<file path="config.mk">
export PLATFORM = ihp-sg13g2
export DESIGN_NAME = utf16_encoder_flat
export DESIGN_NICKNAME = d
export VERILOG_FILES = /design/src/rtl/utf16_encoder_if.sv /design/src/rtl/utf16_encoder.sv /design/src/flat_wrapper.sv
export SDC_FILE = /design/constraint.sdc
export NUM_CORES = 1
export LEC_CHECK = 0
export BUFFER_PORTS_ARGS = -buffer_cell sg13g2_buf_4
export CORE_MARGIN = 30
export CORE_UTILIZATION = 60
export DETAILED_ROUTE_END_ITERATION = 8
export HOLD_SLACK_MARGIN = 0.15
export PLACE_DENSITY = 0.83
export SYNTH_ARGS = -nofsm -noshare
export SYNTH_HDL_FRONTEND = slang
export SYNTH_SLANG_ARGS = --single-unit
</file>
<file path="constraint.sdc">
create_clock -name clock -period 2.8 [get_ports clock]
set_clock_uncertainty 0.1 [all_clocks]
set_input_delay 0.56 -clock clock [delete_from_list [all_inputs] [get_ports clock]]
set_output_delay 0.56 -clock clock [all_outputs]
set_load 0.02 [all_outputs]
</file>
<file path="src/rtl/utf16_encoder_if.sv">
// rtl/utf16_encoder_if.sv - code point input stream and UTF-16 unit output stream of utf16_encoder
interface utf16_encoder_if;
    logic        in_valid;
    logic        in_ready;
    logic [20:0] in_code_point;
    logic        out_valid;
    logic        out_ready;
    logic [15:0] out_unit;
    logic        out_is_high;

    modport master (
        output in_valid,
        output in_code_point,
        output out_ready,
        input  in_ready,
        input  out_valid,
        input  out_unit,
        input  out_is_high
    );

    modport slave (
        input  in_valid,
        input  in_code_point,
        input  out_ready,
        output in_ready,
        output out_valid,
        output out_unit,
        output out_is_high
    );
endinterface

</file>
<file path="src/rtl/utf16_encoder.sv">
// rtl/utf16_encoder.sv - Unicode scalar to UTF-16 encoder with output FIFO; UTF16_REPLACEMENT_EN emits U+FFFD for rejects
module utf16_encoder #(
    parameter int DEPTH         = 4,
    parameter int ERR_CNT_WIDTH = 8
) (
    input  logic                       clock,
    input  logic                       reset,
    utf16_encoder_if.slave             bus,
    output logic                       error,
    output logic [ERR_CNT_WIDTH-1:0]   error_count,
    output logic [$clog2(DEPTH):0]     level
);
    localparam int PW = $clog2(DEPTH);
    localparam int LW = PW + 1;
    localparam logic [LW-1:0] DEPTH_L = LW'(DEPTH);

    logic [15:0]   mem [DEPTH];
    logic [PW-1:0] wr_ptr;
    logic [PW-1:0] wr_ptr_p1;
    logic [PW-1:0] rd_ptr;

    logic          accept;
    logic          pop;
    logic          is_surrogate;
    logic          too_big;
    logic          invalid;
    logic          supplementary;
    logic [19:0]   v;
    logic [1:0]    push_cnt;
    logic [15:0]   unit0;
    logic [15:0]   unit1;

    // in_ready looks only at registered occupancy so a pair always fits
    assign bus.in_ready    = (DEPTH_L - level) >= LW'(2);
    assign bus.out_valid   = level != '0;
    assign bus.out_unit    = mem[rd_ptr];
    assign bus.out_is_high = bus.out_valid && (bus.out_unit[15:10] == 6'b110110);

    assign accept    = bus.in_valid && bus.in_ready;
    assign pop       = bus.out_valid && bus.out_ready;
    assign wr_ptr_p1 = wr_ptr + PW'(1);

    // Modulo 2^20 subtraction is exact for the supplementary range
    assign v = bus.in_code_point[19:0] - 20'h10000;

    always_comb begin
        is_surrogate  = (bus.in_code_point[20:16] == 5'd0) && (bus.in_code_point[15:11] == 5'b11011);
        too_big       = bus.in_code_point > 21'h10FFFF;
        invalid       = is_surrogate || too_big;
        supplementary = !invalid && (bus.in_code_point[20:16] != 5'd0);
        push_cnt      = 2'd0;
        unit0         = bus.in_code_point[15:0];
        unit1         = 16'hDC00 | {6'b0, v[9:0]};
        if (invalid) begin
`ifdef UTF16_REPLACEMENT_EN
            push_cnt = 2'd1;
            unit0    = 16'hFFFD;
`else
            push_cnt = 2'd0;
`endif
        end else if (supplementary) begin
            push_cnt = 2'd2;
            unit0    = 16'hD800 | {6'b0, v[19:10]};
        end else begin
            push_cnt = 2'd1;
        end
        if (!accept) begin
            push_cnt = 2'd0;
        end
    end

    always_ff @(posedge clock) begin
        if (reset) begin
            for (int i = 0; i < DEPTH; i++) begin
                mem[i] <= 16'h0000;
            end
            wr_ptr      <= '0;
            rd_ptr      <= '0;
            level       <= '0;
            error       <= 1'b0;
            error_count <= '0;
        end else begin
            if (push_cnt != 2'd0) begin
                mem[wr_ptr] <= unit0;
            end
            if (push_cnt == 2'd2) begin
                mem[wr_ptr_p1] <= unit1;
            end
            wr_ptr <= wr_ptr + PW'(push_cnt);
            if (pop) begin
                rd_ptr <= rd_ptr + PW'(1);
            end
            level <= level + LW'(push_cnt) - LW'(pop);
            error <= accept && invalid;
            if (accept && invalid && (error_count != '1)) begin
                error_count <= error_count + 1'b1;
            end
        end
    end
endmodule

</file>
<file path="src/flat_wrapper.sv">
// flat-port wrapper written by rule: the top's interface ports become plain ports
module utf16_encoder_flat 
#(
    parameter int DEPTH         = 4,
    parameter int ERR_CNT_WIDTH = 8
)
  (clock, reset, error, error_count, level, bus_in_valid, bus_in_code_point, bus_out_ready, bus_in_ready, bus_out_valid, bus_out_unit, bus_out_is_high);
  utf16_encoder_if bus_i ();
  input  logic clock;
  input  logic reset;
  output logic error;
  output logic [ERR_CNT_WIDTH-1:0] error_count;
  output logic [$clog2(DEPTH):0] level;
  input wire logic [$bits(bus_i.in_valid)-1:0] bus_in_valid;
  input wire logic [$bits(bus_i.in_code_point)-1:0] bus_in_code_point;
  input wire logic [$bits(bus_i.out_ready)-1:0] bus_out_ready;
  output wire logic [$bits(bus_i.in_ready)-1:0] bus_in_ready;
  output wire logic [$bits(bus_i.out_valid)-1:0] bus_out_valid;
  output wire logic [$bits(bus_i.out_unit)-1:0] bus_out_unit;
  output wire logic [$bits(bus_i.out_is_high)-1:0] bus_out_is_high;
  assign bus_i.in_valid = bus_in_valid;
  assign bus_i.in_code_point = bus_in_code_point;
  assign bus_i.out_ready = bus_out_ready;
  assign bus_in_ready = bus_i.in_ready;
  assign bus_out_valid = bus_i.out_valid;
  assign bus_out_unit = bus_i.out_unit;
  assign bus_out_is_high = bus_i.out_is_high;
  utf16_encoder #(.DEPTH(DEPTH), .ERR_CNT_WIDTH(ERR_CNT_WIDTH)) u_core (.clock(clock), .reset(reset), .bus(bus_i), .error(error), .error_count(error_count), .level(level));
endmodule
</file>
==> qor.tcl, run 1 <==
set qor(routedWlPerCell_um) 26.85
set qor(sequential_cell_fraction_of_total_power_pct) 61.5
set qor(failed_checks) {max-fanout violations}
set qor(critical_path.n_buffers_inverters) 2
set qor(worst_r2r_endpoint) {u_core.mem[3][10]$_SDFFE_PP1P_}
set qor(ir_drop_mv) 4.295
set qor(drt_iter0_markers) 215
set qor(die_h_um) 178.2
set qor(number_of_instances_in_the_synthesized_netlist) 481
set qor(taps) 0
set qor(num_vias) 3930
set qor(grt_pass1_vias) 4039
set qor(finalWeightedCongestion) 0.4971
set qor(number_of_clock_buffers_inserted_by_tritoncts) 17
set qor(worst-endpoint-required_ns) 2.14
set qor(min_from) {u_core.mem[1][5]$_DFFE_PP_}
set qor(synth_top_area_share_pct) 47.90
set qor(netSwitchingPower_mw) 0.5004
set qor(drc_errors) 0
set qor(max-cap-violations) 0
set qor(cp_top_family) {buffers and inverters}
set qor(combinationalPowerShare_pct) 10.3
set qor(leakage_nw) 288.6
set qor(switching_share_pct) 18.28
set qor(max-clock-path-buffers) 2
set qor(clockRootBuffer) {buf_4}
set qor(timing.final.hold_violations) 0
set qor(first_pass_iteration_count_of_the_detailed_router) 4
set qor(worst_skew_pair.late_latency_ns) 0.33
set qor(fanout_violations) 1
set qor(grt_start_max_net_pins) 17
set qor(ys_warn_count) 1
set qor(power_density_mw_per_mm2) 272.2
set qor(postRouteWirelength_um) 17290
set qor(die-area_mm2) 0.03177
set qor(setup_tns_ns) 0
set qor(placement.cell_area_mm2) 0.009587
set qor(max_freq_mhz) 444.9
set qor(post_synth_instance_area_mm2) 0.008388
set qor(rr_worst_depth) 7
set qor(post-cts-setup-buffer-count) 0
set qor(syn_avg_cell_area_um2) 17.44
set qor(tightestPinTransition_ns) 0.4536
set qor(hpwlAfterDp_um) 13480
set qor(via_per_inst) 6.102
set qor(yosysUniqueCellTypes) 37
set qor(yosys.area.top_type) {dfrbpq_1}
set qor(core-area_mm2) 0.01378
set qor(critPathCaptureType) {output pin}
set qor(initial_utilization_pct) 60.87
set qor(grt_util_overall_pct) 7.476
set qor(grt_remaining_overflow) 0
set qor(final.fill_count) 633
set qor(clock-sinks) 82
set qor(unrepaired_setup_endpoints_after_global_routing) {no}
set qor(yosys_most_used_dff) {dfrbpq_1}
set qor(num_rows) 31
set qor(launching_point_of_the_worst_reg2reg_path) {u_core.level[1]$_SDFF_PP0_}
set qor(worst_hold_path_type) {reg2reg}
set qor(setup_slack_of_the_most_critical_reg_to_reg_path_ns) 0.86
set qor(multi_input_area_mm2) 0.003781
set qor(internal-power_mw) 2.237
set qor(htree_levels) 4
set qor(final_layout_size_suffix_gt1_share_pct) 12.58
set qor(post_cts_resized) 0
set qor(num-nets-final) 657
set qor(ant_nets) 0
set qor(worst_max_slew_margin_expressed_relative_to_the_limit_pct) 81.91
set qor(p_clk_share_pct) 28.3
set qor(io_buffer_count) 55
set qor(holdBufCountCts) 0
set qor(mostFrequentLayoutCells) {82 x dfrbpq_1, 82 x tiehi, 68 x nand2_1, 56 x buf_4, 43 x a22oi_1}
set qor(timing.final.crit_share_pct) 80.28
set qor(cts_tree) {done}
set qor(antenna_cells_inserted) 0
set qor(startpoint_type) {flip-flop}
set qor(num_io_pins) 56
set qor(slowest_delay_ns) 0.36
set qor(die_w_um) 178.2
set qor(synth-seq-cells) 82
set qor(final_period_minus_worst_setup_slack_ns) 2.248
set qor(timing.critical_path.fanout_max) 6
set qor(slew_viol_final) 0
set qor(crit_slowest_cell) {dfrbpq_1}
set qor(grt_first_pass_wirelength_um) 27070
set qor(path_clk_slew_ns) 0.03
set qor(area.growth.synth_to_final_pct) 19.88
set qor(finalSetupViolCount) 0
set qor(final_area_mm2) 0.01006
set qor(worst_hold_slack_ns) 0.1831
set qor(arrival_ns) 1.59
set qor(ys_top_cells_by_area) {dfrbpq_1 48%, mux4_1 7.3%, nand2_1 5.9%}
set qor(crit_type) {reg2out}
set qor(ys_seq_area_share_pct) 47.90
set qor(min_delay_path_depth) 2
set qor(sequential_cell_area_mm2) 0.004017
set qor(antenna_violations_before_repair) 0
set qor(hold-path-endpoint) {u_core.mem[1][5]$_DFFE_PP_}
set qor(timing.critical_path.cells) {buf_1 > mux4_1 > nor4_1 > buf_4}
set qor(outcome) {complete, but fails checks}
-- power groups by stage --
| stage | clock [mW] | combinational, mW | sequential, mW |
|---|---|---|---|
| floorplan | 0 | 0.193 | 1.69 |
| global placement | 0 | 0.274 | 1.70 |
| detailed placement | 0 | 0.278 | 1.70 |
| CTS | 0.787 | 0.280 | 1.68 |
| global route | 0.834 | 0.307 | 1.68 |
| finish | 0.774 | 0.281 | 1.68 |
-- sequential cells by signal, indices dropped and copies added, names as in the netlist, named ones only --
register / count
u_core.wr_ptr: 2
u_core.error_count: 8
u_core.mem: 64
u_core.error: 1
u_core.rd_ptr: 2
u_core.level: 3
-- routing by layer --
metal | share of wire, % | global-route usage [%] | routed length, um
Metal2 | 54 | 19.62 | 9360
Metal3 | 42 | 11.14 | 7241
Metal4 | 3.9 | 0.08477 | 669
Metal5 | 0.10 | 0 | 18
-- cell type report --
cell class	instances	area share [%]
tie	82	5.918
sequential	82	39.95
inverter	26	1.407
timing repair buffer	90	10.47
clock buffer	17	3.898
multi-input combinational	333	37.60
clock inverter	14	0.7578
-- per-stage QoR --
step,util [%],std cells,power [mW],setup slack [ns]
2_1_floorplan,-,562,1.882,0.8829
3_3_place_gp,69.57,613,1.970,0.5556
3_5_place_dp,69.57,613,1.977,0.5561
4_1_cts,72.97,644,2.748,0.5294
5_1_grt,72.97,644,2.825,0.4513
6_report,72.97,644,2.737,0.5521
-- cell families after synthesis --
family | share of synthesized area (%)
AOI/OAI and AO/OA | 11.10
xor gates and xnor gates | 2.423
buffers and inverters | 6.945
DFF | 47.90
muxes | 10.51
other | 0.08654
and+or+nand+nor | 21.03
-- Yosys cell counts (2+ instances only) --
library cell	count
nand3b_1	14
or4_1	2
inv_1	26
mux4_1	16
buf_8	4
nand3_1	15
nor2_1	27
o21ai_1	39
or3_1	3
a21oi_1	6
nor3_1	5
xnor2_1	6
buf_4	11
dfrbpq_1	82
buf_2	7
and3_1	4
nor2b_1	5
and4_1	2
a22oi_1	43
a221oi_1	2
nor4_1	7
xor2_1	8
and2_1	11
nand4_1	4
nand2_2	2
nor3_2	2
nand2b_1	20
nor2_2	2
nand2_1	68
mux2_1	15
buf_1	17
-- worst max-delay path by stage --
stage,endpoint,depth (start not counted),slack [ns],startpoint
finish,bus_out_is_high,4,0.55,flip-flop
global route,bus_out_is_high,4,0.45,flip-flop
CTS,bus_out_is_high,4,0.53,flip-flop
detailed placement,u_core.mem[3][10]$_SDFFE_PP1P_,8,0.56,bus_in_valid
global placement,u_core.mem[3][10]$_SDFFE_PP1P_,8,0.56,bus_in_valid
floorplan,u_core.error_count[3]$_SDFFE_PP0P_,9,0.88,bus_in_code_point[16]
-- tightest hold or removal path, stage by stage, from the launching register on --
cell and delay [ns]:
dfrbpq_1 0.18, nand2_1 0.04, nand2_1 0.04
(Power assumes the default switching activity.)
==> run 2: changes to the inputs <==
- ABC_AREA: default -> 1
- CORE_UTILIZATION: 60 -> 59
- PLACE_DENSITY: 0.83 -> 0.82
- clock period: 2.8 -> 2.4 ns (I/O delays scaled with it)
==> run 2 against run 1 <==
  * The flow still finishes with violations (max-fanout violations)
  * Combinational power up 120%
  * Non-clock buffer count is 13 higher
  * Power grew 30%
  * Sequential power up 21%
  * Critical path type unchanged
  * Highest routed layer unchanged
==> qor.tcl, run 2 <==
set qor(startpoint_type) {flip-flop}
set qor(grt_first_pass_wirelength_um) 30100 ;# +11%
set qor(failed_checks) {max-fanout violations}
set qor(final_layout_size_suffix_gt1_share_pct) 11.80 ;# -0.77 points
set qor(timing.final.hold_violations) 0 ;# unchanged
set qor(largestRegisters) {u_core.mem: 64 flops, u_core.error_count: 8 flops, u_core.level: 3 flops}
set qor(taps) 0 ;# unchanged
set qor(setup_tns_ns) 0 ;# unchanged
set qor(drc_errors) 0 ;# unchanged
set qor(final_period_minus_worst_setup_slack_ns) 2.184
set qor(antenna_violations_before_repair) 0 ;# unchanged
set qor(ys_top_cells_by_count) {153 x nand2_1, 82 x dfrbpq_1, 64 x a21oi_1}
set qor(worst_hold_path_type) {reg2reg}
set qor(arrival_ns) 1.60 ;# about the same
set qor(number_of_instances_in_the_synthesized_netlist) 589 ;# +22%
set qor(io_buffer_count) 55 ;# unchanged
set qor(yosys.cell_count.top_type) {nand2_1}
set qor(finalSetupViolCount) 0 ;# unchanged
set qor(hpwlAfterDp_um) 15350 ;# +14%
set qor(pre_cts_setup_slack_ns) 0.07570 ;# -0.4804 ns
set qor(leakage_nw) 279.7 ;# -3.1%
set qor(yosysUniqueCellTypes) 26 ;# -30%
set qor(num_rows) 31 ;# unchanged
set qor(unrepaired_setup_endpoints_after_global_routing) {no}
set qor(ys_top_cells_by_area) {dfrbpq_1 49%, nand2_1 13%, a21oi_1 7.0%}
set qor(finalWeightedCongestion) 0.5415 ;# +8.9%
set qor(power_density_mw_per_mm2) 351.1 ;# +29%
set qor(max_freq_mhz) 457.8
set qor(num-nets-final) 784 ;# +19%
set qor(max-cap-violations) 0 ;# unchanged
set qor(final_critical_path_setup_slack_ns) 0.2158 ;# -0.3363 ns
set qor(via_per_inst) 6.005 ;# -1.6%
set qor(die_w_um) 178.2 ;# about the same
set qor(initial_utilization_pct) 59.78 ;# -1.1 points
set qor(ant_nets) 0 ;# unchanged
set qor(area.growth.synth_to_final_pct) 23.26
set qor(ys_seq_area_share_pct) 48.77 ;# +0.87 points
set qor(synth_top_area_share_pct) 48.77 ;# +0.87 points
set qor(fanout_violations) 1 ;# unchanged
set qor(largest_register_ffs) 64 ;# unchanged
set qor(metal3RoutedLength_um) 8283 ;# +14%
set qor(worst_max_slew_margin_expressed_relative_to_the_limit_pct) 87.31 ;# +5.4 points
set qor(worst_hold_slack_ns) 0.1977 ;# +0.01458 ns
set qor(antenna_cells_inserted) 0 ;# unchanged
set qor(ir_drop_mv) 12.05 ;# +180%
set qor(most_common_cell_after_layout_fill_and_taps_aside) {nand2_1}
set qor(number_of_clock_buffers_inserted_by_tritoncts) 17 ;# unchanged
set qor(wl_metal4_um) 1315 ;# +97%
set qor(cts_tree) {done}
set qor(slew_viol_final) 0 ;# unchanged
set qor(clockRootBuffer) {buf_4}
set qor(routedWlPerCell_um) 25.29 ;# -5.8%
set qor(regMostFlops) {u_core.mem}
set qor(post-cts-setup-buffer-count) 0 ;# unchanged
set qor(max-clock-path-buffers) 2 ;# unchanged
set qor(die-area_mm2) 0.03174 ;# about the same
set qor(yosys.area.top_type) {dfrbpq_1}
set qor(grt_util_overall_pct) 8.495 ;# +1.0 points
set qor(tightestPinTransition_ns) 0.3181 ;# -0.1355 ns
set qor(drt_iter0_markers) 338 ;# +57%
set qor(core-area_mm2) 0.01378 ;# unchanged
set qor(wl_metal2_um) 9808 ;# +4.8%
set qor(worst-endpoint-required_ns) 1.82 ;# -0.32 ns
set qor(synth-seq-cells) 82 ;# unchanged
set qor(grt_pass1_vias) 4522 ;# +12%
set qor(htree_levels) 4 ;# unchanged
set qor(outcome) {complete, but fails checks}
set qor(postRouteWirelength_um) 19500 ;# +13%
set qor(timing.final.crit_share_pct) 91.01
set qor(final_area_mm2) 0.01015 ;# +0.97%
set qor(post_synth_instance_area_mm2) 0.008237 ;# -1.8%
set qor(post_cts_resized) 0 ;# unchanged
set qor(clock-sinks) 82 ;# unchanged
set qor(post-layout-total-power_mw) 3.565 ;# +30%
set qor(dpl.cell_count) 740 ;# +21%
set qor(path_clk_slew_ns) 0.03 ;# about the same
set qor(final_cells) 771 ;# +20%
set qor(grt_start_max_net_pins) 17 ;# unchanged
set qor(worst_skew_pair.late_latency_ns) 0.34 ;# about the same
set qor(holdBufCountCts) 0 ;# unchanged
set qor(die_h_um) 178.2 ;# about the same
set qor(num_io_pins) 56 ;# unchanged
set qor(placement.cell_area_mm2) 0.009685 ;# +1.0%
set qor(mostFrequentLayoutCells) {153 x nand2_1, 82 x dfrbpq_1, 82 x tiehi, 64 x a21oi_1, 58 x inv_1}
set qor(crit_type) {reg2out}
set qor(ys_warn_count) 1 ;# unchanged
set qor(first_pass_iteration_count_of_the_detailed_router) 5 ;# +1
set qor(num_vias) 4630 ;# +18%
set qor(syn_avg_cell_area_um2) 13.99 ;# -20%
set qor(critPathCaptureType) {output pin}
set qor(timing.critical_path.fanout_max) 8 ;# +2
set qor(grt_remaining_overflow) 0 ;# unchanged
set qor(post-route-util_pct) 73.68 ;# +0.71 points
set qor(yosys_most_used_dff) {dfrbpq_1}
-- run 2: logic make-up (layout without fill, tap and decap cells) --
kind of cell	Yosys count	in the layout	synth area share, %
other cells	1	82	0.08812
xor+xnor	6	6	1.057
simple gates	296	296	28.79
buf+inv	79	180	6.609
compound gates	125	125	14.68
flops	82	82	48.77
-- run 2: worst max-delay path, stage by stage, from the launching register on --
cell and delay, ns:
dfrbpq_1 0.29, inv_1 0.17, buf_1 0.19, a21oi_1 0.07, o21ai_1 0.05, nand2_1 0.08, inv_1 0.06, nand3_1 0.08
nor4_1 0.13, buf_4 0.15
-- run 2: worst paths after layout --
| kind | slack (ns) | cells past startpoint | endpoint | from |
|---|---|---|---|---|
| worst max-delay path | 0.22 | 9 | bus_out_is_high | flip-flop |
| worst min-delay path | 0.20 | 2 | u_core.mem[0][14]$_SDFFE_PP1P_ | u_core.mem[0][14]$_SDFFE_PP1P_ |
| worst max register to register | 0.53 | 14 | u_core.mem[3][5]$_DFFE_PP_ | u_core.level[1]$_SDFF_PP0_ |
| worst min register to register | 0.20 | 2 | u_core.mem[0][14]$_SDFFE_PP1P_ | u_core.mem[0][14]$_SDFFE_PP1P_ |
-- run 2: layout make-up --
type | instances | area [um^2]
clock inverter | 14 | 76.20
tie | 82 | 595.1
clock buffer | 17 | 391.9
inverter | 46 | 254.0
multi-input combinational | 427 | 3669
sequential | 82 | 4017
fill | 664 | 3627
timing repair buffer | 103 | 1150
-- run 2: report_power, final --
group          total, mW  switching [mW]  internal (mW)
Sequential          2.04          0.0529           1.99
Combinational      0.623           0.395          0.228
Clock              0.899           0.378          0.521
Total               3.57           0.825           2.74
-- run 2: routing by layer --
layer | vias up | track usage, % | share of wire [%]
Metal1 | 2295 | - | -
Metal2 | 2071 | 21.66 | 50
Metal3 | 253 | 12.86 | 42
Metal4 | 11 | 0.4819 | 6.7
Metal5 | - | 0 | 0.46
